`src/rtl/pipe_ctrl.sv`:
```
// Pipeline sequencer: boot hold, load-use bubbles, multi-cycle EX freeze, branch squash, error drain/halt.
// Optional perf counters enabled by defining PIPE_CTRL_PERF_EN.
`ifndef DATA_BUS
`define DATA_BUS 31:0
`endif
`ifndef REG_BUS
`define REG_BUS 4:0
`endif
`ifndef REG_X0
`define REG_X0 5'h0
`endif

module pipe_ctrl #(
  parameter int BOOT_CYCLES  = 4,
  parameter int DRAIN_CYCLES = 2
) (
  input  logic            clk,
  input  logic            rst,
  input  logic            id_error_i,
  input  logic [`DATA_BUS] id_pc_i,
  input  logic [`REG_BUS]  id_rs1_i,
  input  logic [`REG_BUS]  id_rs2_i,
  input  logic            ex_is_load_i,
  input  logic [`REG_BUS]  ex_gprs_waddr_i,
  input  logic            ex_busy_i,
  input  logic            branch_taken_i,
  output logic            if_stall_o,
  output logic            id_stall_o,
  output logic            ex_stall_o,
  output logic            if_flush_o,
  output logic            id_flush_o,
  output logic            halted_o,
`ifdef PIPE_CTRL_PERF_EN
  output logic [31:0]     perf_cycles_o,
  output logic [31:0]     perf_stalls_o,
  output logic [31:0]     perf_flushes_o,
`endif
  output logic [`DATA_BUS] error_pc_o
);

  generate
    if (BOOT_CYCLES < 1 || BOOT_CYCLES > 15) begin : g_bad_boot
      $error("pipe_ctrl: BOOT_CYCLES must be in 1..15");
    end
    if (DRAIN_CYCLES < 1 || DRAIN_CYCLES > 15) begin : g_bad_drain
      $error("pipe_ctrl: DRAIN_CYCLES must be in 1..15");
    end
  endgenerate

  localparam logic [3:0] BOOT_LAST  = 4'(BOOT_CYCLES - 1);
  localparam logic [3:0] DRAIN_LAST = 4'(DRAIN_CYCLES - 1);

  typedef enum logic [1:0] {BOOT, RUN, DRAIN, HALT} state_t;

  state_t     state, nstate;
  logic [3:0] cnt, ncnt;
  logic       err_cap;
  logic       hazard;

  // Forwarding covers everything except a load still in EX; x0 never creates a dependency.
  assign hazard = ex_is_load_i && (ex_gprs_waddr_i != `REG_X0) &&
                  ((id_rs1_i == ex_gprs_waddr_i) || (id_rs2_i == ex_gprs_waddr_i));

  always_comb begin
    nstate     = state;
    ncnt       = cnt;
    err_cap    = 1'b0;
    if_stall_o = 1'b0;
    id_stall_o = 1'b0;
    ex_stall_o = 1'b0;
    if_flush_o = 1'b0;
    id_flush_o = 1'b0;
    case (state)
      BOOT: begin
        {if_stall_o, id_stall_o, ex_stall_o, if_flush_o, id_flush_o} = 5'b11111;
        if (cnt == BOOT_LAST) begin
          nstate = RUN;
          ncnt   = 4'd0;
        end else begin
          ncnt = cnt + 4'd1;
        end
      end
      RUN: begin
        if (ex_busy_i) begin
          {if_stall_o, id_stall_o, ex_stall_o} = 3'b111;
        end else if (branch_taken_i) begin
          // Anything younger than the branch is wrong-path, errors included.
          {if_flush_o, id_flush_o} = 2'b11;
        end else if (hazard) begin
          {if_stall_o, id_stall_o, id_flush_o} = 3'b111;
        end else if (id_error_i) begin
          if_stall_o = 1'b1;
          id_flush_o = 1'b1;
          err_cap    = 1'b1;
          nstate     = DRAIN;
          ncnt       = 4'd0;
        end
      end
      DRAIN: begin
        {if_stall_o, id_stall_o, id_flush_o} = 3'b111;
        ex_stall_o = ex_busy_i;
        // Drain time only advances while EX is actually retiring.
        if (!ex_busy_i) begin
          if (cnt == DRAIN_LAST) nstate = HALT;
          else                   ncnt   = cnt + 4'd1;
        end
      end
      default: begin
        {if_stall_o, id_stall_o, ex_stall_o, if_flush_o, id_flush_o} = 5'b11111;
      end
    endcase
  end

  always_ff @(posedge clk) begin
    if (rst) begin
      state      <= BOOT;
      cnt        <= 4'd0;
      halted_o   <= 1'b0;
      error_pc_o <= '0;
    end else begin
      state    <= nstate;
      cnt      <= ncnt;
      halted_o <= halted_o | (nstate == HALT);
      if (err_cap) error_pc_o <= id_pc_i;
    end
  end

`ifdef PIPE_CTRL_PERF_EN
  always_ff @(posedge clk) begin
    if (rst) begin
      perf_cycles_o  <= '0;
      perf_stalls_o  <= '0;
      perf_flushes_o <= '0;
    end else if (state == RUN) begin
      perf_cycles_o <= perf_cycles_o + 32'd1;
      if (if_stall_o) perf_stalls_o  <= perf_stalls_o + 32'd1;
      if (if_flush_o) perf_flushes_o <= perf_flushes_o + 32'd1;
    end
  end
`endif

endmodule
```
`config.mk`:
```
export PLATFORM = asap7
export DESIGN_NAME = pipe_ctrl
export DESIGN_NICKNAME = d
export VERILOG_FILES = /design/src/rtl/pipe_ctrl.sv
export SDC_FILE = /design/constraint.sdc
export NUM_CORES = 1
export LEC_CHECK = 0
export BUFFER_PORTS_ARGS = -buffer_cell BUFx3_ASAP7_75t_R
export CAP_MARGIN = 20
export CORE_ASPECT_RATIO = 0.5
export CORE_MARGIN = 1.5
export CORE_UTILIZATION = 40
export CORNER = TC
export DETAILED_ROUTE_END_ITERATION = 8
export HOLD_SLACK_MARGIN = 3.0
export PLACE_DENSITY_LB_ADDON = 0.12
export SYNTH_ARGS = -nofsm -noshare
export SYNTH_HDL_FRONTEND = slang
export SYNTH_SLANG_ARGS = --single-unit
```
`constraint.sdc`:
```
# times in ps, capacitances in fF
create_clock -name clk -period 339 [get_ports clk]
set_clock_uncertainty 20 [all_clocks]
set_input_delay 0 -clock clk [delete_from_list [all_inputs] [get_ports clk]]
set_output_delay 0 -clock clk [all_outputs]
set_load 1 [all_outputs]
```
==> impl_metrics.json, run 1 <==
{
  "status": "completed",
  "worst_path_most_repeated_cell": "OR3x1",
  "power_density_nw_per_um2": 6530,
  "drv_slew": 0,
  "cts_sinks": 39,
  "arrival_ps": 357,
  "synth_area_leaders": "DFFHQNx1, OA211x2, OR3x1",
  "initial_utilization": 0.423,
  "drive_gt1_frac": 0.627,
  "grt_pass1_vias": 2806,
  "drcViolationCount": 0,
  "slew_headroom": 0.591,
  "cts-htree-levels": 2,
  "max-vdd-ir-drop_mv": 2.46,
  "grt_pass1_wl_um": 1280,
  "startpoint_type": "register",
  "grt.overflow.total": 0,
  "placementRows": 21,
  "dp_hpwl_um": 525,
  "worstMarginPinSlew_ps": 131,
  "yosys-top-cells-count": "INVx1, DFFHQNx1, OR3x1",
  "drtAntennaViolNets": 0,
  "syn_inst": 226,
  "cap_violations": 0,
  "cts_hold_buf": 102,
  "hold_class": "in2reg",
  "p_leak_nw": 50.2,
  "path_cells": "INVx2 -> OR3x1 -> OR3x2 -> BUFx6f -> OR3x1 -> BUFx2 -> OA211x2",
  "critPathLaunch": "state[1]",
  "cp_num_buf_inv": 3,
  "ios": 91,
  "crit_path_max_fanout": 26,
  "period_share": 0.955,
  "setup_viol": 0,
  "grt_usage": 0.0724,
  "yosys_warnings": 1,
  "wl_per_cell_um": 1.70,
  "drt-total-wl_um": 781,
  "die_w_um": 14.9,
  "io_buffers": 90,
  "period_needed_ps": 324,
  "fillers": 355,
  "cts_resized": 0,
  "cp-end-kind": "register",
  "synth_top_area_cell": "DFFHQNx1",
  "clock_latency_ps": 57,
  "synth_ff_type": "DFFHQNx1",
  "synth_top_area_share": 0.400,
  "multiInputGateArea_um2": 13.9,
  "register_area_um2": 11.4,
  "syn_to_final_growth_pct": 58.7,
  "gp_congestion": 0.528,
  "grt_setup_unrepaired": "no",
  "die_area_um2": 134,
  "ys_seq_area_frac": 0.400,
  "tns_ps": 0,
  "max_stage_delay_ps": 61,
  "fmax_mhz": 3090,
  "critPathSlowestCell": "DFFHQNx1",
  "clk_pin_slew_worst_paths_ps": 25,
  "hold_slack_ps": 3.59,
  "firstDrtPassIters": 2,
  "hold_start": "ex_busy_i",
  "synth.distinct_cells": 29,
  "worst_slack_ps": 15.2,
  "clock_tree.root_cell": "BUFx4",
  "synth_seq_cells": 39,
  "finalNetCount": 470,
  "postCtsSetupBuffers": 0,
  "drt_iter0_markers": 69,
  "place_ws_ps": 25.8,
  "final-hold-violation-count": 0,
  "reg2reg_from": "state[1]",
  "cts_tree": "done",
  "viasPerCell": 6.15,
  "antenna_cells": 0,
  "grt_max_degree": 36,
  "critPathRequiredTime_ps": 372,
  "core_um2": 67.4,
  "syn_avg_cell_area_um2": 0.126,
  "syn_area_um2": 28.5,
  "synth.most_common_cell": "INVx1",
  "vias": 2827,
  "cpLargestDelayFamily": "simple AND/OR/NAND/NOR gates",
  "postSynthNetCount": 279,
  "path_class": "reg2reg",
  "die_h_um": 8.96,
  "numCtsBuffers": 5,
  "async_reset_ff_frac": 0,
  "cts.path.max_buffers": 2
}
## area by class of cell
class / instances / area share
flip-flops and latches: 39 / 0.252
inverters: 42 / 0.0410
clock inverters: 2 / 0.00387
clock buffers: 6 / 0.0158
multi-input cells: 130 / 0.307
repair buffers: 199 / 0.353
well taps: 42 / 0.0271
## cell usage in the layout (no fill, tap or decap)
cell type	Yosys	layout
OR3x2	1	1
AND2x2	2	2
OA21x2	2	2
AND4x2	1	1
NOR2x1	4	4
XOR2x2	9	9
AOI21x1	2	2
NOR2x2	1	1
DFFHQNx1	39	39
BUFx6f	3	1
BUFx2	9	104
BUFx4	0	5
OA211x2	35	35
INVx2	1	1
AND3x1	4	4
NOR3x1	1	1
OR5x1	3	3
AO22x1	1	1
AOI211x1	1	1
OAI21x1	2	2
BUFx3	3	94
NAND2x1	5	5
AND4x1	2	2
BUFx10	0	1
XOR2x1	1	1
INVx5	0	1
OR3x1	38	38
OA31x2	1	1
INVx3	0	1
INVx1	41	41
OR5x2	1	1
OR2x2	1	1
AO21x1	12	12
## kinds of logic after synthesis
group / share of synthesized area
xor+xnor: 0.0569
compound gates: 0.222
simple gates: 0.209
flops: 0.400
buf+inv: 0.113
## layer usage
layer / track usage / routed length (um)
M7: 0 / 0
M6: 0 / 0
M5: 0.0296 / 43
M4: 0.0317 / 75
M3: 0.143 / 353
M2: 0.150 / 307
## stage by stage
| stage | area [um2] | std cells | total power, mW | utilization |
|---|---|---|---|---|
| final | 45.2 | 460 | 0.295 | 0.671 |
| after global routing | 45.2 | 460 | 0.304 | 0.671 |
| after CTS | 45.0 | 458 | 0.295 | 0.668 |
| after detailed placement | 36.7 | 348 | 0.194 | 0.545 |
| after global placement | 36.7 | 348 | 0.194 | 0.545 |
| after floorplan | 28.5 | 226 | 0.174 | - |
## where the power goes
| group | leakage, nW | switching, mW | internal, mW |
|---|---|---|---|
| Combinational | 40.5 | 0.0219 | 0.0380 |
| Clock | 1.11 | 0.0497 | 0.0422 |
| Sequential | 8.55 | 0.00305 | 0.140 |
| Total | 50.2 | 0.0747 | 0.220 |
## worst reg2reg max path: cells and delay by family (launching register included)
kind / cells / stage delay (ps)
buffers and inverters: 3 / 77
flip-flops: 1 / 61
AND/OR/NAND/NOR: 3 / 129
AO/OA/AOI/OAI: 1 / 34
## state kept, by name, indices dropped and copies added (netlist names)
| register | count |
|---|---|
| error_pc_o | 32 |
| state | 2 |
| cnt | 4 |
| halted_o | 1 |
## worst paths after layout
path	end	slack [ps]	cells past startpoint
max	error_pc_o[11]	15	7
min reg2reg	halted_o	49	2
max reg2reg	error_pc_o[11]	15	7
min	halted_o	4	6
Power figures use the tool's default switching activity.
==> run 2, diff against run 1 <==
==> constraint.sdc (replaced) <==
# times in ps, capacitances in fF
create_clock -name clk -period 339 [get_ports clk]
set_clock_uncertainty 20 [all_clocks]
set_input_delay 16.95 -clock clk [delete_from_list [all_inputs] [get_ports clk]]
set_output_delay 16.95 -clock clk [all_outputs]
set_load 1 [all_outputs]
==> run 2 against run 1 <==
Net effect:
- worst hold slack gained 0.20 ps
- clock power grew 28%
- final cell count shrank 10%
- total power grew 8.0%
- first-iteration DRC count shrank 4.3%
- sequential power is essentially flat
- non-clock buffer count shrank 46
- clock-buffer cell count grew 2
- worst setup slack gained 8.6 ps
- sequential share of layout area grew 1.7 points
- maximum frequency grew 2.7%
- register-to-register slack gained 9 ps
- critical path type unchanged
- critical endpoint is now error_pc_o[3]
- largest cell class is now multi-input combinational cells
==> impl_metrics.json, run 2 (same netlist as run 1, synthesis figures left out) <==
{
  "grt_pass1_vias": 2498,
  "dp_hpwl_um": 529,
  "final-hold-violation-count": 0,
  "critPathRequiredTime_ps": 364,
  "cts_tree": "done",
  "arrival_ps": 341,
  "max-vdd-ir-drop_mv": 3.18,
  "antenna_cells": 0,
  "p_leak_nw": 45.6,
  "tns_ps": 0,
  "layout_commonest_cell": "BUFx3",
  "cpLargestDelayFamily": "simple AND/OR/NAND/NOR gates",
  "top_register": "error_pc_o",
  "cp-end-kind": "register",
  "critPathSlowestCell": "DFFHQNx1",
  "clock_tree.root_cell": "BUFx4",
  "hold_class": "in2reg",
  "drt-total-wl_um": 719,
  "vias": 2573,
  "io_buffers": 90,
  "fmax_mhz": 3170,
  "grt_usage": 0.0672,
  "cts_hold_buf": 54,
  "path_cells": "OR3x1 -> OR3x2 -> NOR2x2 -> OA211x2",
  "viasPerCell": 6.21,
  "layout_common_cells": "BUFx3, BUFx2, INVx1",
  "hold_slack_ps": 3.78,
  "cts_sinks": 39,
  "placementRows": 21,
  "largest_reg_flops": 32,
  "period_needed_ps": 315,
  "worstMarginPinSlew_ps": 127,
  "cts.path.max_buffers": 2,
  "postCtsSetupBuffers": 0,
  "die_w_um": 14.9,
  "drv_slew": 0,
  "slew_headroom": 0.604,
  "max_stage_delay_ps": 68,
  "core_um2": 67.4,
  "numCtsBuffers": 5,
  "cts-htree-levels": 2,
  "ios": 91,
  "wl_per_cell_um": 1.74,
  "die_h_um": 8.96,
  "cap_violations": 0,
  "die_area_um2": 134,
  "drt_iter0_markers": 66,
  "gp_congestion": 0.532,
  "clock_latency_ps": 57,
  "power_density_nw_per_um2": 7540,
  "grt_pass1_wl_um": 1170,
  "cp_num_buf_inv": 0,
  "setup_viol": 0,
  "grt.overflow.total": 0,
  "finalNetCount": 424,
  "grt_setup_unrepaired": "no",
  "period_share": 0.930,
  "grt_max_degree": 34,
  "firstDrtPassIters": 4,
  "drtAntennaViolNets": 0,
  "drcViolationCount": 0,
  "clk_pin_slew_worst_paths_ps": 24,
  "cts_resized": 0,
  "drive_gt1_frac": 0.581,
  "status": "completed",
  "reg_top3": "error_pc_o x32, cnt x4, state x2",
  "startpoint_type": "register",
  "path_class": "reg2reg",
  "syn_to_final_growth_pct": 48.4,
  "crit_path_max_fanout": 33,
  "initial_utilization": 0.423
}
[run 2: changes by cell type in the layout (fill, tap and decap cells not counted), sizes merged]
cell / previous run / this run
BUF: 205 / 161
INV: 44 / 42
[run 2: worst register-to-register path: stages (launching register included)]
cell and delay [ps]:
DFFHQNx1 68, OR3x1 40, OR3x2 58, NOR2x2 61, OA211x2 58
[run 2: layout make-up]
class	instances	area, um2
clock buffers	8	1.22
well taps	42	1.22
fillers	351	25.1
repair buffers	153	12.7
inverters	42	1.85
multi-input cells	130	13.9
flip-flops and latches	39	11.4
[run 2: final timing paths]
path | end | slack [ps] | cells after the start | from
max | error_pc_o[3] | 24 | 4 | state[0]
min reg2reg | halted_o | 50 | 2 | halted_o
max reg2reg | error_pc_o[3] | 24 | 4 | state[0]
min | error_pc_o[19] | 4 | 4 | id_pc_i[19]
[run 2: where the power goes]
part	internal (mW)	switching [mW]
sequential	0.140	0.00211
clock	0.0712	0.0470
combinational	0.0361	0.0220
[run 2: per-stage QoR]
step                area (um2)  utilization  std cells  power (mW)  setup slack, ps
floorplan                 28.5            -        226       0.174             39.1
global placement          36.9        0.548        350       0.195             19.6
detailed placement        36.9        0.548        350       0.195             16.9
CTS                       42.1        0.625        412       0.319             29.6
global route              42.2        0.627        414       0.327             17.6
finish                    42.2        0.627        414       0.318             23.8
[run 2: layer usage]
metal,vias to the layer above,global-route usage,routed length [um]
M7,-,0,0
M6,0,0,0
M5,0,0.0322,49
M4,53,0.0367,83
M3,187,0.116,293
M2,1268,0.147,292
M1,1065,-,-
==> run 3, diff against run 2 <==
- clock period: 339 -> 340 ps (I/O delays scaled with it)
==> run 3 against run 2 <==
Net effect:
- register-to-register slack worse by 9.5 ps
- worst hold slack about the same
- final cell count is 4.1% lower
- utilization decreased by 1.9 points
- total power fell by 1.9%
- first-iteration DRC count fell by 9.1%
- clock power hardly changed
- critical endpoint is now error_pc_o[4]
- largest cell class unchanged
==> impl_metrics.json, run 3 (same netlist as run 1, synthesis figures left out) <==
{
  "status": "completed",
  "cts_sinks": 39,
  "cap_violations": 0,
  "reg_top3": "error_pc_o x32, cnt x4, state x2",
  "final-hold-violation-count": 0,
  "gp_congestion": 0.532,
  "slew_headroom": 0.636,
  "critPathRequiredTime_ps": 363,
  "startpoint_type": "register",
  "finalNetCount": 407,
  "tns_ps": 0,
  "period_needed_ps": 326,
  "cts.path.max_buffers": 2,
  "dpl-instance-area_um2": 36.8,
  "highest_layer": "M5",
  "wl_per_cell_um": 1.80,
  "power_density_nw_per_um2": 7630,
  "fmax_mhz": 3070,
  "rr_worst_depth": 5,
  "wl_m4_um": 73,
  "cp-end-kind": "register",
  "clk_pin_slew_worst_paths_ps": 24,
  "r2r_slack_ps": 14,
  "swShare": 0.219,
  "period_share": 0.958,
  "clock_tree.root_cell": "BUFx4",
  "grt_pass1_vias": 2430,
  "grt_pass1_wl_um": 1170,
  "m2_length_um": 297,
  "max_stage_delay_ps": 63,
  "ios": 91,
  "numCtsBuffers": 5,
  "crit_path_max_fanout": 33,
  "place_ws_ps": 19.5,
  "max-vdd-ir-drop_mv": 2.77,
  "p_switching_uw": 68.5,
  "grt_setup_unrepaired": "no",
  "path_class": "reg2reg",
  "postLayoutCoreUtil": 0.608,
  "grt.overflow.total": 0,
  "cts_resized": 0,
  "final_cell_area_um2": 40.9,
  "grt_usage": 0.0669,
  "clock_latency_ps": 55,
  "viasPerCell": 6.35,
  "largest_reg_flops": 32,
  "placementRows": 21,
  "drt_iter0_markers": 60,
  "path_cells": "INVx2 -> OR3x1 -> OR3x2 -> NOR2x2 -> OA211x2",
  "io_buffers": 90,
  "worst_slack_ps": 14.3,
  "initial_utilization": 0.423,
  "vias": 2521,
  "drt-total-wl_um": 714,
  "antenna_cells": 0,
  "drcViolationCount": 0,
  "syn_to_final_growth_pct": 43.8,
  "dp_hpwl_um": 539,
  "p_leak_nw": 44.2,
  "worstMarginPinSlew_ps": 117,
  "core_um2": 67.4,
  "layout_common_cells": "BUFx3, INVx1, BUFx2",
  "drv_slew": 0,
  "die_w_um": 14.9,
  "arrival_ps": 349,
  "hold_path_depth": 4,
  "top_register": "error_pc_o",
  "drive_gt1_frac": 0.561,
  "dr_wl_m3_um": 302,
  "die_area_um2": 134,
  "cts_tree": "done",
  "setup_viol": 0,
  "hold_class": "in2reg",
  "firstDrtPassIters": 3,
  "power_frac_seq": 0.453,
  "die_h_um": 8.96,
  "layout_commonest_cell": "BUFx3",
  "critPathSlowestCell": "NOR2x2",
  "cts-htree-levels": 2,
  "grt_max_degree": 34,
  "pwr-share-comb": 0.174,
  "drtAntennaViolNets": 0,
  "internal_power_uw": 244,
  "pwr-share-clk": 0.372
}
-- run 3: cell types whose count changed in the layout (fill, tap and decap cells not counted), sizes merged --
cell | before | now
BUF | 161 | 144
-- run 3: path summary, 6_finish.rpt --
| path | start | to |
|---|---|---|
| max | state[1] | error_pc_o[4] |
| min | id_pc_i[22] | error_pc_o[22] |
| max reg2reg | state[1] | error_pc_o[4] |
| min reg2reg | halted_o | halted_o |
-- run 3: what timing repair did --
action / in CTS / in global routing
hold endpoints to repair: 37 / 4
setup buffers: 0 / 0
hold buffers: 36 / 4
-- run 3: layer usage --
| layer | vias up | GRT usage |
|---|---|---|
| M4 | 43 | 0.0329 |
| M1 | 1031 | - |
| M2 | 1275 | 0.148 |
| M7 | - | 0 |
| M5 | 0 | 0.0261 |
| M3 | 172 | 0.121 |
| M6 | 0 | 0 |
-- run 3: critical path: cells and delay by family, from the launching register on --
kind / cells / cell delay (ps)
buf+inv: 1 / 20
flops: 1 / 60
compound gates: 1 / 46
simple gates: 3 / 156
-- run 3: area by class of cell --
class,instances,area (um2)
clock buffer,8,1.22
fill,396,26.4
inverter,42,1.85
multi-input combinational,130,13.9
sequential,39,11.4
tap,42,1.22
timing repair buffer,136,11.4
-- run 3: metrics by stage --
| step | power [mW] | hold slack (ps) | instances |
|---|---|---|---|
| 6_report | 0.312 | 3.77 | 397 |
| 3_5_place_dp | 0.194 | 14.6 | 349 |
| 3_3_place_gp | 0.194 | 13.9 | 349 |
| 4_1_cts | 0.314 | 3.03 | 393 |
| 5_1_grt | 0.321 | 3.03 | 397 |
| 2_1_floorplan | 0.173 | -8.29 | 226 |
-- run 3: power groups by stage --
stage	Sequential (mW)	Clock (mW)	Combinational, mW
3_3_place_gp	0.148	0	0.0465
4_1_cts	0.142	0.119	0.0539
6_report	0.142	0.116	0.0545
5_1_grt	0.142	0.122	0.0569
2_1_floorplan	0.147	0	0.0259
3_5_place_dp	0.148	0	0.0467
